<file path="src/rtl/mult_norm_stage_pkg.sv">
// Shared binary32 constants, FSM states and helpers for the
// FP multiplier front end and the rounder that follows it.
package mult_norm_stage_pkg;

  localparam int BIAS     = 127;
  localparam int EXP_W    = 10;
  localparam int SIGN_BIT = 31;
  localparam int EXP_MSB  = 30;
  localparam int EXP_LSB  = 23;
  localparam int FRAC_MSB = 22;
  localparam int FRAC_W   = 23;
  localparam int SIG_W    = 24;
  localparam int PROD_W   = 48;
  localparam int CNT_W    = 5;

  localparam logic [CNT_W-1:0] LAST_CNT = CNT_W'(SIG_W - 1);

  typedef enum logic [1:0] {
    IDLE,
    MULT,
    NORM,
    DONE
  } state_e;

  // Unsigned sum minus bias, wrapping in EXP_W bits.
  function automatic logic [EXP_W-1:0] exp_add(
    input logic [7:0] ea,
    input logic [7:0] eb
  );
    return EXP_W'(ea) + EXP_W'(eb) - EXP_W'(BIAS);
  endfunction

endpackage

</file>
<file path="src/rtl/mult_norm_stage_if.sv">
// Operand/result handshake bundle between the multiplier
// front end, its upstream source and the rounder.
interface mult_norm_stage_if;
  import mult_norm_stage_pkg::*;

  logic              in_valid;
  logic              in_ready;
  logic [31:0]       a;
  logic [31:0]       b;
  logic              out_valid;
  logic              out_ready;
  logic              sign;
  logic [EXP_W-1:0]  norm_exponent;
  logic [FRAC_W-1:0] norm_mantissa;
  logic              guard_bit;
  logic              sticky_bit;

  modport slave (
    input  in_valid, a, b, out_ready,
    output in_ready, out_valid, sign,
    output norm_exponent, norm_mantissa,
    output guard_bit, sticky_bit
  );

  modport master (
    output in_valid, a, b, out_ready,
    input  in_ready, out_valid, sign,
    input  norm_exponent, norm_mantissa,
    input  guard_bit, sticky_bit
  );

endinterface

</file>
<file path="src/rtl/mult_norm_stage_mant_normalizer.sv">
// Combinational normaliser: picks the leading one of the
// 48-bit product and slices mantissa, guard and sticky.
module mant_normalizer
  import mult_norm_stage_pkg::*;
(
  input  logic [PROD_W-1:0] prod_i,
  input  logic [EXP_W-1:0]  exp_i,
  output logic [FRAC_W-1:0] mant_o,
  output logic              guard_o,
  output logic              sticky_o,
  output logic [EXP_W-1:0]  exp_o
);

  always_comb begin
    mant_o   = prod_i[45:23];
    guard_o  = prod_i[22];
    sticky_o = |prod_i[21:0];
    exp_o    = exp_i;
    // Product of two [1,2) values lies in [1,4).
    if (prod_i[47]) begin
      mant_o   = prod_i[46:24];
      guard_o  = prod_i[23];
      sticky_o = |prod_i[22:0];
      exp_o    = exp_i + EXP_W'(1);
    end
  end

endmodule

</file>
<file path="src/rtl/mult_norm_stage.sv">
// Iterative shift-add significand multiplier with a
// normalise step feeding the rounder.
module mult_norm_stage
  import mult_norm_stage_pkg::*;
(
  input  logic             clk,
  input  logic             rst,
  mult_norm_stage_if.slave bus
);

  state_e              state_q, state_d;
  logic [SIG_W-1:0]    a_sig_q, a_sig_d;
  logic [SIG_W-1:0]    b_sig_q, b_sig_d;
  logic [PROD_W-1:0]   acc_q, acc_d;
  logic [CNT_W-1:0]    cnt_q, cnt_d;
  logic [EXP_W-1:0]    exp_sum_q, exp_sum_d;
  logic                sign_q, sign_d;
  logic [EXP_W-1:0]    exp_q, exp_d;
  logic [FRAC_W-1:0]   mant_q, mant_d;
  logic                guard_q, guard_d;
  logic                sticky_q, sticky_d;

  logic [FRAC_W-1:0]   n_mant;
  logic                n_guard;
  logic                n_sticky;
  logic [EXP_W-1:0]    n_exp;

  mant_normalizer u_norm (
    .prod_i   (acc_q),
    .exp_i    (exp_sum_q),
    .mant_o   (n_mant),
    .guard_o  (n_guard),
    .sticky_o (n_sticky),
    .exp_o    (n_exp)
  );

  always_ff @(posedge clk) begin
    if (rst) begin
      state_q   <= IDLE;
      a_sig_q   <= '0;
      b_sig_q   <= '0;
      acc_q     <= '0;
      cnt_q     <= '0;
      exp_sum_q <= '0;
      sign_q    <= 1'b0;
      exp_q     <= '0;
      mant_q    <= '0;
      guard_q   <= 1'b0;
      sticky_q  <= 1'b0;
    end else begin
      state_q   <= state_d;
      a_sig_q   <= a_sig_d;
      b_sig_q   <= b_sig_d;
      acc_q     <= acc_d;
      cnt_q     <= cnt_d;
      exp_sum_q <= exp_sum_d;
      sign_q    <= sign_d;
      exp_q     <= exp_d;
      mant_q    <= mant_d;
      guard_q   <= guard_d;
      sticky_q  <= sticky_d;
    end
  end

  always_comb begin
    state_d   = state_q;
    a_sig_d   = a_sig_q;
    b_sig_d   = b_sig_q;
    acc_d     = acc_q;
    cnt_d     = cnt_q;
    exp_sum_d = exp_sum_q;
    sign_d    = sign_q;
    exp_d     = exp_q;
    mant_d    = mant_q;
    guard_d   = guard_q;
    sticky_d  = sticky_q;
    unique case (state_q)
      IDLE: begin
        if (bus.in_valid) begin
          a_sig_d   = {1'b1, bus.a[FRAC_MSB:0]};
          b_sig_d   = {1'b1, bus.b[FRAC_MSB:0]};
          sign_d    = bus.a[SIGN_BIT] ^ bus.b[SIGN_BIT];
          exp_sum_d = exp_add(bus.a[EXP_MSB:EXP_LSB],
                              bus.b[EXP_MSB:EXP_LSB]);
          acc_d     = '0;
          cnt_d     = '0;
          state_d   = MULT;
        end
      end
      MULT: begin
        // One multiplier bit per cycle, LSB first.
        if (b_sig_q[cnt_q]) begin
          acc_d = acc_q + (PROD_W'(a_sig_q) << cnt_q);
        end
        cnt_d = cnt_q + CNT_W'(1);
        if (cnt_q == LAST_CNT) begin
          state_d = NORM;
        end
      end
      NORM: begin
        exp_d    = n_exp;
        mant_d   = n_mant;
        guard_d  = n_guard;
        sticky_d = n_sticky;
        state_d  = DONE;
      end
      DONE: begin
        if (bus.out_ready) begin
          state_d = IDLE;
        end
      end
      default: state_d = IDLE;
    endcase
  end

  assign bus.in_ready      = (state_q == IDLE);
  assign bus.out_valid     = (state_q == DONE);
  assign bus.sign          = sign_q;
  assign bus.norm_exponent = exp_q;
  assign bus.norm_mantissa = mant_q;
  assign bus.guard_bit     = guard_q;
  assign bus.sticky_bit    = sticky_q;

endmodule

</file>
<file path="src/flat_wrapper.sv">
// flat-port wrapper written by rule: the top's interface ports become plain ports
module mult_norm_stage_flat import mult_norm_stage_pkg::*;
  (clk, rst, bus_in_valid, bus_a, bus_b, bus_out_ready, bus_in_ready, bus_out_valid, bus_sign, bus_norm_exponent, bus_norm_mantissa, bus_guard_bit, bus_sticky_bit);
  mult_norm_stage_if bus_i ();
  input  logic clk;
  input  logic rst;
  input wire logic [$bits(bus_i.in_valid)-1:0] bus_in_valid;
  input wire logic [$bits(bus_i.a)-1:0] bus_a;
  input wire logic [$bits(bus_i.b)-1:0] bus_b;
  input wire logic [$bits(bus_i.out_ready)-1:0] bus_out_ready;
  output wire logic [$bits(bus_i.in_ready)-1:0] bus_in_ready;
  output wire logic [$bits(bus_i.out_valid)-1:0] bus_out_valid;
  output wire logic [$bits(bus_i.sign)-1:0] bus_sign;
  output wire logic [$bits(bus_i.norm_exponent)-1:0] bus_norm_exponent;
  output wire logic [$bits(bus_i.norm_mantissa)-1:0] bus_norm_mantissa;
  output wire logic [$bits(bus_i.guard_bit)-1:0] bus_guard_bit;
  output wire logic [$bits(bus_i.sticky_bit)-1:0] bus_sticky_bit;
  assign bus_i.in_valid = bus_in_valid;
  assign bus_i.a = bus_a;
  assign bus_i.b = bus_b;
  assign bus_i.out_ready = bus_out_ready;
  assign bus_in_ready = bus_i.in_ready;
  assign bus_out_valid = bus_i.out_valid;
  assign bus_sign = bus_i.sign;
  assign bus_norm_exponent = bus_i.norm_exponent;
  assign bus_norm_mantissa = bus_i.norm_mantissa;
  assign bus_guard_bit = bus_i.guard_bit;
  assign bus_sticky_bit = bus_i.sticky_bit;
  mult_norm_stage u_core (.clk(clk), .rst(rst), .bus(bus_i));
endmodule
</file>
<file path="config.mk">
export PLATFORM = asap7
export DESIGN_NAME = mult_norm_stage_flat
export DESIGN_NICKNAME = d
export VERILOG_FILES = /design/src/rtl/mult_norm_stage_pkg.sv /design/src/rtl/mult_norm_stage_if.sv /design/src/rtl/mult_norm_stage_mant_normalizer.sv /design/src/rtl/mult_norm_stage.sv /design/src/flat_wrapper.sv
export SDC_FILE = /design/constraint.sdc
export NUM_CORES = 1
export LEC_CHECK = 0
export BUFFER_PORTS_ARGS = -buffer_cell BUFx3_ASAP7_75t_R
export CORE_UTILIZATION = 58
export CORNER = BC
export CTS_CLUSTER_DIAMETER = 50
export DETAILED_ROUTE_END_ITERATION = 8
export GPL_TIMING_DRIVEN = 0
export PLACE_DENSITY = 0.79
export SLEW_MARGIN = 20
export SYNTH_ARGS = -nofsm -noshare
export SYNTH_HDL_FRONTEND = slang
export SYNTH_SLANG_ARGS = --single-unit
</file>
<file path="constraint.sdc">
# times in ps, capacitances in fF
create_clock -name clk -period 610 [get_ports clk]
set_input_delay 30.5 -clock clk [delete_from_list [all_inputs] [get_ports clk]]
set_output_delay 30.5 -clock clk [all_outputs]
set_load 1 [all_outputs]
</file>
# Yosys cells after proc, flatten, opt, wreduce, memory -nomap -nowiden
# Index checks and enable logic that the tools add are counted.
[totals]
register_bits = 149
latch_bits = 0
ram_bits = 0
mem_bits_ro = 0
input_bits = 68
out_inout_bits = 38
wordCells = 50
mem_count = 0
[op_classes]
n_addsub = 5
multipliers = 0
div_mod_pow = 0
order_cmp = 1
n_eq_ne = 8
shifts = 1
mux = 15
n_bitwise = 1
n_reduce_logical = 8
[op_table]
columns = ["cell", "n"]
rows = [
  ["$mux 48", 2],
  ["$pmux 48 s2", 1],
  ["$add 48x48->48", 1],
  ["$shl 24x5->48", 1],
  ["$mux 23", 1],
  ["$reduce_or 23->1", 1],
  ["$reduce_or 22->1", 1],
  ["$add 10x1->10 const B", 1],
  ["$mux 10", 1],
  ["$pmux 5 s2", 1],
  ["$sub 10x7->10 const B", 1],
  ["$add 8x8->9", 1],
  ["$pmux 2 s4", 1],
  ["$lt 5x6->1 const B", 1],
  ["$mux 2", 3],
  ["$reduce_and 3->1", 2],
  ["$add 5x1->5 const B", 1],
  ["$bmux 1 s5", 1],
  ["$eq 5x5->1 const B", 1],
  ["$mux 5", 1],
  ["$eq 2x2->1 const B", 2],
  ["$ne 2x1->1 const B", 2],
  ["$ne 2x2->1 const B", 2],
  ["$reduce_and 2->1", 2],
  ["5 further kinds", 7],
]

# Longest topological paths before layout
# Gate-level depths: netlist of the first run.
[logic_depth]
word_depth = 4
depth_mapped = 17
mapped_depth_nobuf = 14

# Modules after synthesis
# Synthesis of the first run repeated with hierarchy kept, for this count alone.
[unflattened]
hier_cells = 1839
hier_area_um2 = 214.151
[by_module_without_submodules]
columns = ["mod", "instances", "cells_each", "area_per_inst_um2", "seq_area_each_um2"]
rows = [
  ["mult_norm_stage", 1, 1757, 206.161, 43.157],
  ["mant_normalizer", 1, 82, 7.990, 0.000],
]

# Worst setup path after synthesis of the first run
# No wires, ideal clock.
[synth_timing]
path_type = "register -> register"
startpoint = "reg u_core.cnt_q[3]"
endpoint = "reg u_core.acc_q[41]"
setup_ps = 15.4
arrival_time_ps = 391.4
required_ps = 594.6
slack_ps = 203.2
path_stages_with_launch = 16
path_buffers = 1
synth_period_minus_slack_ps = 406.8
path_cell_list = "DFFHQNx1 > INVx2 > BUFx2 > OA211x2 > OR3x1 > AO33x2 > AO21x2 > AO32x1 > AO21x1 > AO221x1 > AO32x1 > OR3x1 > AO221x1 > AO21x1 > XOR2x2 > AO32x1"
[synth_via]
elab_chain_cells = 4
word_cells_on_any_way = 8
cone_classes = "1 x add/sub; 1 x eq/ne; 1 x shift; 4 x mux; 1 x reduce/logical"
[synth_rtl]
columns = ["item", "line", "text"]
rows = [
  ["start, declared", "mult_norm_stage.sv:15", "logic [CNT_W-1:0] cnt_q, cnt_d;"],
  ["start signal, assigned", "mult_norm_stage.sv:55", "cnt_q <= cnt_d;"],
  ["$shl 24x5->48 / $bmux 1 s5 (equally long branches)", "mult_norm_stage.sv:93, mult_norm_stage.sv:92", ""],
  ["$add 48x48->48 / $mux 1 (equally long branches)", "mult_norm_stage.sv:93, mult_norm_stage.sv:92", ""],
  ["$mux 48 / $ne 2x1->1 (equally long branches)", "n/a", ""],
  ["$pmux 48 s2 / $reduce_and 3->1 (equally long branches)", "n/a", ""],
  ["end signal, assigned", "mult_norm_stage.sv:42", "acc_q <= '0;"],
  ["end signal, assigned", "mult_norm_stage.sv:54", "acc_q <= acc_d;"],
  ["end, declared", "mult_norm_stage.sv:14", "logic [PROD_W-1:0] acc_q, acc_d;"],
]
# Several ways; a longest one is shown, not always the timed one. The select of a mux whose other input is x is not followed.
# A chain may end at the register's enable or synchronous reset.

# Final worst setup path of the first run
# Same ends and word-level chain as after synthesis.

==> results.md, run 1 <==
- PnR worst setup slack: 152 ps
- Longest Clk Path Bufs: 2
- Fin. Hold Viols: 0
- Post-Syn Nets: 1848
- Cell Rows: 70
- Worst Setup SP: u_core.cnt_q[3]
- GPL Wtd Cong: 0.692
- Yosys top cell area share: 0.205
- Antenna-violating nets left: 0
- Reg-to-reg slack, setup: 152 ps
- HPWL after DPL: 4830 um
- Clock Skew: 9.38 ps
- Synth warn: 1
- Setup Fix Bufs, Post-CTS: 0
- HP Class: primary input to register
- Fmax: 2.18 GHz
- Die width: 21.1 um
- First-pass GRT wire length: 9070 um
- Ports: 106
- Core Region: 359 um2
- DRC Markers: 0
- Complex-gate fraction of the synthesized area: 0.354
- Syn Inst Count: 1774
- N_diodes: 0
- LEAKAGE: 172 nW
- DR vias: 18900
- Slowest cell on crit path: DFFHQNx1
- Power per cell area: 4720 nW/um2
- Reg2reg path depth: 15
- CP Launch Type: register
- Reg area: 43.2 um2
- Worst-path maximum fanout: 10
- Critical Path Max Stage Delay: 53 ps
- Worst setup path end: u_core.acc_q[41]
- Top cells by area, synth: DFFHQNx1 21%, OA211x2 8.5%, OA21x2 5.1%, AND2x2 5.1%, NAND2x1 5.0%
- Share of layout cells above drive strength 1: 0.496
- Via-per-instance ratio: 8.82
- Post_cts resized: 0
- Synth async-reset ratio: 0
- Pre-CTS WS: 161 ps
- Fin crit share: 0.752
- Simple-gate share of the synthesized area: 0.279
- Register clock-pin slew on the reported worst setup and hold paths: 15 ps
- Register area share after synthesis: 0.205
- Outcome: complete, no violations
- Critical path type: register to register
- Max_cap viols: 0
- Die area: 443 um2
- Final setup vio count: 0
- Die Y: 21.1 um
- Synth unique cells: 44
- Cell Area, Synth: 211 um2
- RR Endpoint: u_core.acc_q[41]
- Minimum clock period: 458 ps
- Multi-input gate area: 152 um2
- FILL cells: 1912
- Port bufs: 105
- Slew headroom: 0.792
- Primary FF master, synth: DFFHQNx1
- RSZ-0062 raised after global routing: no
- H-tree levels: 4
- Synth area leader: DFFHQNx1
- Synth top cells by count: 153 x OA211x2, 148 x DFFHQNx1, 139 x INVx1
- Root Driver: BUFx4
- Worst slew pin tran: 66.5 ps
- Nets: 2069
- GRT Util Overall: 0.166
- VDD IR max: 2080 uV
- CTS sink cnt: 148
- Post-layout power: 0.00112 W
- Worst EP required: 665 ps
- Number of buffers created by CTS: 17
- Vias in the first global route: 16500
- Area grow syn2layout: 12.5%
- TritonCTS clock tree: done
- GRT Residual Overflow: 0
- Xor and xnor area share after synthesis: 0.0679
- Drt first-iter violations: 570
- Initial core utilization: 0.586
- Endpoint arrival time on the critical path: 514 ps
- Slew Limit Fails: 0
- CP endpoint kind: register
- Mean area per synthesized cell: 0.119 um2
- Flops & latches, synth: 148
- Worst-Skew Late Latency: 70 ps
- Most numerous cell in the Yosys netlist: OA211x2
- Drt pass-1 iters: 4
- Adder-Cell Fraction of Synth Area: 0.0208
- DR WL/cell: 2.88 um
- TNS Setup: 0 ps
- CP cell instances: INVx2 -> BUFx2 -> BUFx2 -> BUFx2 -> AO32x1 -> AOI211x1 -> OA211x2 -> AND2x2 -> AO21x1 -> AO32x1 -> OR3x1 -> AO221x1 -> AO21x1 -> XOR2x2 -> AO32x1
- Largest net degree at the start of global routing: 17
- Combinational family with the most area after synthesis: compound AO/OA/AOI/OAI gates
- Worst r2r src: u_core.cnt_q[3]
- Routed WL: 6190 um
## cell families (layout without fill, tap and decap cells)
group	after synthesis	in the layout
buffers and inverters	265	499
AO/OA/AOI/OAI	601	601
XOR/XNOR	89	89
adder cells (fa/ha/maj)	30	30
flip-flops	148	148
AND/OR/NAND/NOR	641	641
## timing repair
action | 4_1_cts | 5_1_grt
endpoints found under the hold margin | 48 | 2
hold buffers | 96 | 1
setup endpoints to repair | 0 | 0
## metrics by stage
step | area, um2 | hold slack, ps | utilization | cells
after global placement | 224 | 37.6 | 0.623 | 2019
after global routing | 237 | 0.308 | 0.659 | 2148
after detailed placement | 224 | 38.0 | 0.623 | 2019
final | 237 | 3.47 | 0.659 | 2148
after CTS | 237 | 0.585 | 0.659 | 2147
after floorplan | 211 | 35.9 | - | 1774
## metal layers
layer  wire length, um  vias up  track usage
M1                   -     6839            -
M2                2010    10100        0.371
M3                3000     1776        0.343
M4                 946      228       0.0521
M5                 228       14       0.0385
M6                   8        2            0
M7                   1        -            0
## cell usage in the layout, fill, tap and decap left out, drive strengths merged, types with 13 or more instances in the layout
cell and instances:
DFFHQN 148, OAI21 28, XNOR2 65, OR3 78
AO22 20, AND3 81, AO21 101, OR4 13
NOR3 14, AND2 123, AOI211 42, OA21 106
AOI21 29, OA211 153, MAJ 24, NAND2 121
OR2 92, AO221 20, BUF 350, XOR2 24
AO211 13, AO32 27, NOR2 70, AND4 27
OA31 13, INV 147
## state kept, by name (all words and copies together), names as in the netlist
| signal | cells |
|---|---|
| u_core.a_sig_q | 23 |
| u_core.acc_q | 48 |
| u_core.b_sig_q | 24 |
| u_core.bus.guard_bit | 1 |
| u_core.bus.norm_exponent | 10 |
| u_core.bus.norm_mantissa | 23 |
| u_core.bus.sign | 1 |
| u_core.bus.sticky_bit | 1 |
| u_core.cnt_q | 5 |
| u_core.exp_sum_q | 10 |
| u_core.state_q | 2 |
## how the worst min path moves through the flow
stage,startpoint,endpoint,cells after the start
2_1_floorplan,u_core.acc_q[46],u_core.acc_q[46],1
3_3_place_gp,u_core.acc_q[46],u_core.acc_q[46],1
3_5_place_dp,u_core.acc_q[46],u_core.acc_q[46],1
4_1_cts,rst,u_core.acc_q[0],4
5_1_grt,bus_b[31],u_core.bus.sign,4
6_report,bus_b[31],u_core.bus.sign,4
## worst max-delay path, delay by kind of cell (launching register included)
kind	cells	cell delay [ps]
compound gates	8	200
buf+inv	4	112
flops	1	53
simple gates	2	43
xor+xnor	1	24
## power by group
group / switching (W) / internal (W) / leakage (nW)
registers: 0.0000133 / 0.000386 / 24.2
clock network: 0.000171 / 0.000222 / 5.13
logic: 0.000169 / 0.000157 / 143
total: 0.000353 / 0.000764 / 172
## cell type report
type / instances / area share
Multi-Input combinational cell: 1361 / 0.641
Sequential cell: 148 / 0.182
Timing Repair Buffer: 202 / 0.0686
Buffer: 125 / 0.0398
Inverter: 140 / 0.0259
Clock buffer: 23 / 0.0193
Tap cell: 140 / 0.0172
Clock inverter: 9 / 0.00585
Note: power is estimated with default switching activity, not from simulation.
==> run 2: changes to the inputs <==
--- a/config.mk
+++ b/config.mk
@@ -6,7 +6,7 @@
 export NUM_CORES = 1
 export LEC_CHECK = 0
 export BUFFER_PORTS_ARGS = -buffer_cell BUFx3_ASAP7_75t_R
-export CORE_UTILIZATION = 58
+export CORE_UTILIZATION = 56
 export CORNER = BC
 export CTS_CLUSTER_DIAMETER = 50
 export DETAILED_ROUTE_END_ITERATION = 8
==> constraint.sdc (replaced) <==
# times in ps, capacitances in fF
create_clock -name clk -period 390 [get_ports clk]
set_input_delay 19.5 -clock clk [delete_from_list [all_inputs] [get_ports clk]]
set_output_delay 19.5 -clock clk [all_outputs]
set_load 1 [all_outputs]
==> run 2 against run 1 <==
  * The flow now finishes with violations (setup timing)
  * Largest power group is now the clock network
  * Total power grew 67%
  * Register-to-register slack lost 190 ps
  * Critical path depth shrank 1
  * First-iteration DRC count shrank 4.0%
  * Fmax grew 5.8%
  * Routed wire length grew 3.9%
  * Non-clock buffer count grew 133
==> results.md, run 2 (synthesis results as in run 1) <==
- GPL Wtd Cong: 0.696
- N_diodes: 0
- Die width: 21.4 um
- RSZ-0062 raised after global routing: yes
- Worst EP required: 446 ps
- Endpoint arrival time on the critical path: 490 ps
- Post-layout power: 0.00187 W
- Most frequent cells in the layout: 253 x BUFx2, 189 x BUFx3, 153 x OA211x2
- Largest net degree at the start of global routing: 17
- Register clock-pin slew on the reported worst setup and hold paths: 14 ps
- Worst slew pin tran: 65.8 ps
- Vias in the first global route: 17200
- Via-per-instance ratio: 8.66
- Worst-Skew Late Latency: 68 ps
- Wire length on M2: 2030 um
- Max FFs per register: 48
- FILL cells: 1776
- Share of layout cells above drive strength 1: 0.553
- Critical path type: register to register
- TNS Setup: -519 ps
- DRC Markers: 0
- Switching power: 0.000556 W
- TritonCTS clock tree: done
- Multi-input gate area: 154 um2
- Ports: 106
- Share of power burned in combinational logic: 0.305
- Drt first-iter violations: 547
- CTS sink cnt: 148
- Reg area: 43.2 um2
- Crit-path most repeated cell: AO32x1
- Final setup vio count: 23
- Routed wl M3: 3050 um
- DR WL/cell: 2.81 um
- Slew headroom: 0.794
- Design area: 252 um2
- DR vias: 19800
- LEAKAGE: 189 nW
- Root Driver: BUFx4
- Largest regs: u_core.acc_q (48), u_core.b_sig_q (24)
- Critical Path Max Stage Delay: 49 ps
- Failing checks: setup timing
- Drt pass-1 iters: 4
- Initial core utilization: 0.568
- Largest Register: u_core.acc_q
- Port bufs: 105
- Fmax: 2.31 GHz
- Slowest cell on crit path: DFFHQNx1
- Max_cap viols: 0
- Pre-CTS WS: -49.6 ps
- Minimum clock period: 433 ps
- CP cell instances: BUFx2 -> BUFx2 -> AND2x2 -> AO33x2 -> AO21x2 -> AO32x1 -> AO21x1 -> AO221x1 -> AO32x1 -> OR3x1 -> AO221x2 -> AO21x1 -> XOR2x2 -> AO32x1
- Clock Skew: 5.20 ps
- Routed WL: 6430 um
- Fin. Hold Viols: 0
- Commonest non-fill, non-tap cell in the layout: BUFx2
- Switching Share: 0.298
- GRT Residual Overflow: 0
- P_int: 0.00131 W
- Longest Clk Path Bufs: 2
- Area after DPL: 225 um2
- Clock power frac: 0.360
- Number of buffers created by CTS: 17
- PnR worst setup slack: -43.3 ps
- Core Region: 371 um2
- Die area: 457 um2
- HP Class: primary input to register
- Area grow syn2layout: 19.6%
- Dpl cells: 2021
- Cell Rows: 71
- Seq pwr share: 0.335
- Nets: 2202
- Fin crit share: 1.11
- Slew Limit Fails: 0
- Antenna-violating nets left: 0
- DR WL M4: 1000 um
- H-tree levels: 4
- VDD IR max: 4260 uV
- CP Launch Type: register
- CP endpoint kind: register
- Worst-path maximum fanout: 10
- Power per cell area: 7410 nW/um2
- Outcome: finished, violations left
- First-pass GRT wire length: 9310 um
- HPWL after DPL: 4800 um
- Die Y: 21.4 um
- Non-filler cells, final: 2283
- GRT Util Overall: 0.162
==> run 2: cell types whose count changed in the layout (fill, tap and decap cells not counted), sizes merged <==
| cell | change |
|---|---|
| CKINVDC | -1 |
| BUF | +136 |
| INV | -2 |
==> run 2: what timing repair did <==
action / in CTS / in global routing
resized for setup: 44 / 28
setup buffers: 41 / 40
gates cloned: 0 / 2
hold buffers: 150 / 0
pin swaps: 47 / 55
setup endpoints to repair: 25 / 24
hold endpoints to repair: 60 / 0
==> run 2: area by class of cell <==
cell class / count / share of cell area
multi-input combinational: 1361 / 0.611
sequential: 148 / 0.172
tap: 142 / 0.0165
clock inverter: 6 / 0.00301
timing repair buffer: 338 / 0.111
clock buffer: 26 / 0.0222
buffer: 122 / 0.0400
inverter: 140 / 0.0244
==> run 2: power groups by stage <==
stage	Clock (W)	Sequential [W]	Combinational [W]
floorplan	0	0.000640	0.000401
global placement	0	0.000642	0.000477
detailed placement	0	0.000643	0.000480
CTS	0.000669	0.000625	0.000539
global route	0.000687	0.000626	0.000581
finish	0.000672	0.000625	0.000568
==> run 2: through the flow <==
step                hold slack (ps)   util
floorplan                      30.6      -
CTS                            1.48  0.665
detailed placement             37.8  0.606
global placement               37.7  0.606
finish                         4.04  0.679
global route                   3.11  0.679
==> run 2: critical path, delay by kind of cell, from the launching register on <==
kind	cells	cell delay, ps
and+or+nand+nor	2	59
xor gates and xnor gates	1	23
buffers and inverters	2	63
DFF	1	49
AOI/OAI and AO/OA	9	220
==> run 2: final timing paths <==
check,slack (ps),start,depth (start not counted),endpoint
setup / recovery,-43,u_core.cnt_q[2],14,u_core.acc_q[41]
hold / removal,4,bus_b[30],5,u_core.exp_sum_q[8]
setup reg to reg,-43,u_core.cnt_q[2],14,u_core.acc_q[41]
hold reg to reg,40,u_core.acc_q[46],1,u_core.acc_q[46]
==> run 2: per-layer routing <==
layer | global-route usage | share of wire | up-vias
M7 | 0.00123 | 0.0011 | -
M2 | 0.354 | 0.32 | 10400
M3 | 0.326 | 0.47 | 1937
M6 | 0.000137 | 0.0022 | 4
M5 | 0.0497 | 0.049 | 18
M1 | - | - | 7103
M4 | 0.0568 | 0.16 | 275
==> run 3: changes to the inputs <==
--- a/config.mk
+++ b/config.mk
@@ -5,11 +5,11 @@
 export SDC_FILE = /design/constraint.sdc
 export NUM_CORES = 1
 export LEC_CHECK = 0
-export BUFFER_PORTS_ARGS = -buffer_cell BUFx3_ASAP7_75t_R
-export CORE_UTILIZATION = 56
+export CORE_UTILIZATION = 58
 export CORNER = BC
 export CTS_CLUSTER_DIAMETER = 50
 export DETAILED_ROUTE_END_ITERATION = 8
+export DONT_BUFFER_PORTS = 1
 export GPL_TIMING_DRIVEN = 0
 export PLACE_DENSITY = 0.79
 export SLEW_MARGIN = 20
==> run 3 against run 2 <==
  * The run still ends with setup timing unresolved
  * Non-clock buffer count decreased by 64
  * Fmax about the same
  * Global-route usage increased by 1.0 points
  * Clock skew rose by 4.3 ps
  * Sequential share of layout area up 0.51 points
  * Utilization rose by 0.14 points
  * Hold slack got worse by 0.80 ps
  * Cell count decreased by 2.9%
  * Critical path depth up 2
  * Largest power group is now sequential cells
  * Sequential power barely moved
  * Setup slack worse by 0.068 ps
==> results.md, run 3 (synthesis results as in run 1) <==
- Outcome: finished, violations left
- Failing checks: setup timing
- Die width: 21.1 um
- Largest Register: u_core.acc_q
- Worst Setup SP: u_core.cnt_q[0]
- Design area: 244 um2
- Max FFs per register: 48
- Worst r2r src: u_core.cnt_q[0]
- CP endpoint kind: register
- Number of buffers created by CTS: 17
- Fin. Hold Viols: 0
- Wire length on M2: 1980 um
- Largest regs: u_core.acc_q (48), u_core.b_sig_q (24)
- Nets: 2138
- Critical path type: register to register
- TNS Setup: -653 ps
- Final setup vio count: 27
- TritonCTS clock tree: done
- Area after DPL: 216 um2
- Routed wl M3: 3090 um
- CP delay by family, top: compound AO/OA/AOI/OAI gates
- Die Y: 21.1 um
- Ports: 106
- Clock Skew: 9.48 ps
- Largest net degree at the start of global routing: 17
- Most frequent cells in the layout: 319 x BUFx2, 153 x OA211x2, 147 x DFFHQNx1
- DRC Markers: 0
- Die area: 443 um2
- Port bufs: 0
- Post-layout power: 0.00180 W
- Share of layout cells above drive strength 1: 0.535
- Pre-CTS WS: -51.7 ps
- Fmax: 2.31 GHz
- LEAKAGE: 180 nW
- GRT Util Overall: 0.172
- DR vias: 19700
- GPL Wtd Cong: 0.676
- Cell Rows: 70
- PnR worst setup slack: -43.3 ps
- Antenna-violating nets left: 0
- Worst EP required: 447 ps
- HP Class: primary input to register
- Drt pass-1 iters: 4
- DR WL M4: 1040 um
- Hold Path Stages: 5
- Core Region: 359 um2
- Drt first-iter violations: 537
- Worst-path maximum fanout: 10
- First-pass GRT wire length: 9420 um
- Endpoint arrival time on the critical path: 491 ps
- H-tree levels: 4
- Slowest cell on crit path: DFFHQNx1
- HPWL after DPL: 4740 um
- Via-per-instance ratio: 8.88
- Commonest non-fill, non-tap cell in the layout: BUFx2
- GRT Residual Overflow: 0
- Power per cell area: 7350 nW/um2
- Critical Path Max Stage Delay: 43 ps
- Worst slew pin tran: 68.9 ps
- Routed WL: 6470 um
- CP cell instances: INVx1 -> BUFx3 -> BUFx3 -> OA211x2 -> AOI211x1 -> AOI211x1 -> OA211x2 -> OR3x1 -> OR2x2 -> OR5x1 -> OA221x2 -> AOI21x1 -> AO21x1 -> XOR2x1 -> AND3x1 -> OA31x2
- Max_cap viols: 0
- Worst path buffer plus inverter count: 3
- Slew headroom: 0.785
- Register clock-pin slew on the reported worst setup and hold paths: 15 ps
- VDD IR max: 3480 uV
- Final hold slack: 3.24 ps
- Fin crit share: 1.11
- Slew Limit Fails: 0
- Min-delay src: bus_in_valid
- CTS sink cnt: 148
- Reg2reg path depth: 16
- Reg-to-reg slack, setup: -43 ps
- Vias in the first global route: 17000
- Worst Hold Path EP: u_core.cnt_q[1]
- Initial core utilization: 0.586
- Worst-Skew Late Latency: 69 ps
- Area grow syn2layout: 16.1%
- CP Launch Type: register
- Longest Clk Path Bufs: 2
- Root Driver: BUFx4
- RSZ-0062 raised after global routing: yes
- RR Endpoint: u_core.acc_q[42]
- Minimum clock period: 433 ps
- N_diodes: 0
- Max Used Layer: M7
- DR WL/cell: 2.92 um
[run 3: layout make-up]
cell class	count	area [um2]
Inverter	140	6.15
Tap cell	140	4.08
Multi-Input combinational cell	1361	153
Clock inverter	11	2.27
Sequential cell	148	43.2
Timing Repair Buffer	272	21.0
Fill cell	1692	115
Buffer	124	10.4
Clock buffer	21	4.23
[run 3: stage by stage]
stage | util | cells
floorplan | - | 1774
global placement | 0.600 | 1914
detailed placement | 0.600 | 1914
CTS | 0.675 | 2200
global route | 0.680 | 2217
finish | 0.680 | 2217
[run 3: power breakdown]
part           switching, W  leakage (nW)  internal (W)
combinational      0.000279           151      0.000280
clock              0.000282          5.07      0.000330
sequential        0.0000220          24.2      0.000603
[run 3: how the worst max path moves through the flow]
stage	slack, ps	endpoint	cells after the start
after floorplan	-9	u_core.acc_q[41]	16
after global placement	-52	u_core.acc_q[41]	16
after detailed placement	-52	u_core.acc_q[41]	16
after CTS	-33	u_core.acc_q[41]	16
after global routing	-49	u_core.acc_q[41]	16
final	-43	u_core.acc_q[42]	16
[run 3: worst register-to-register path, stage delays in order, from the launching register on]
cell and delay (ps):
DFFHQNx1 43, INVx1 16, BUFx3 23, BUFx3 25
OA211x2 35, AOI211x1 27, AOI211x1 21, OA211x2 30
OR3x1 25, OR2x2 21, OR5x1 35, OA221x2 27
AOI21x1 13, AO21x1 20, XOR2x1 21, AND3x1 21
OA31x2 20
[run 3: layer usage]
layer,up-vias,GRT usage
M6,3,0.000288
M7,-,0.00219
M5,7,0.0577
M3,2060,0.350
M4,318,0.0578
M2,10300,0.370
M1,6977,-
[run 3: what timing repair did]
item	in CTS	in global routing
pin swaps	48	14
cloned	2	0
hold endpoints to repair	86	0
gates resized for setup	46	10
hold buffers	215	0
endpoints found under the setup margin	26	30
setup buffers	38	17
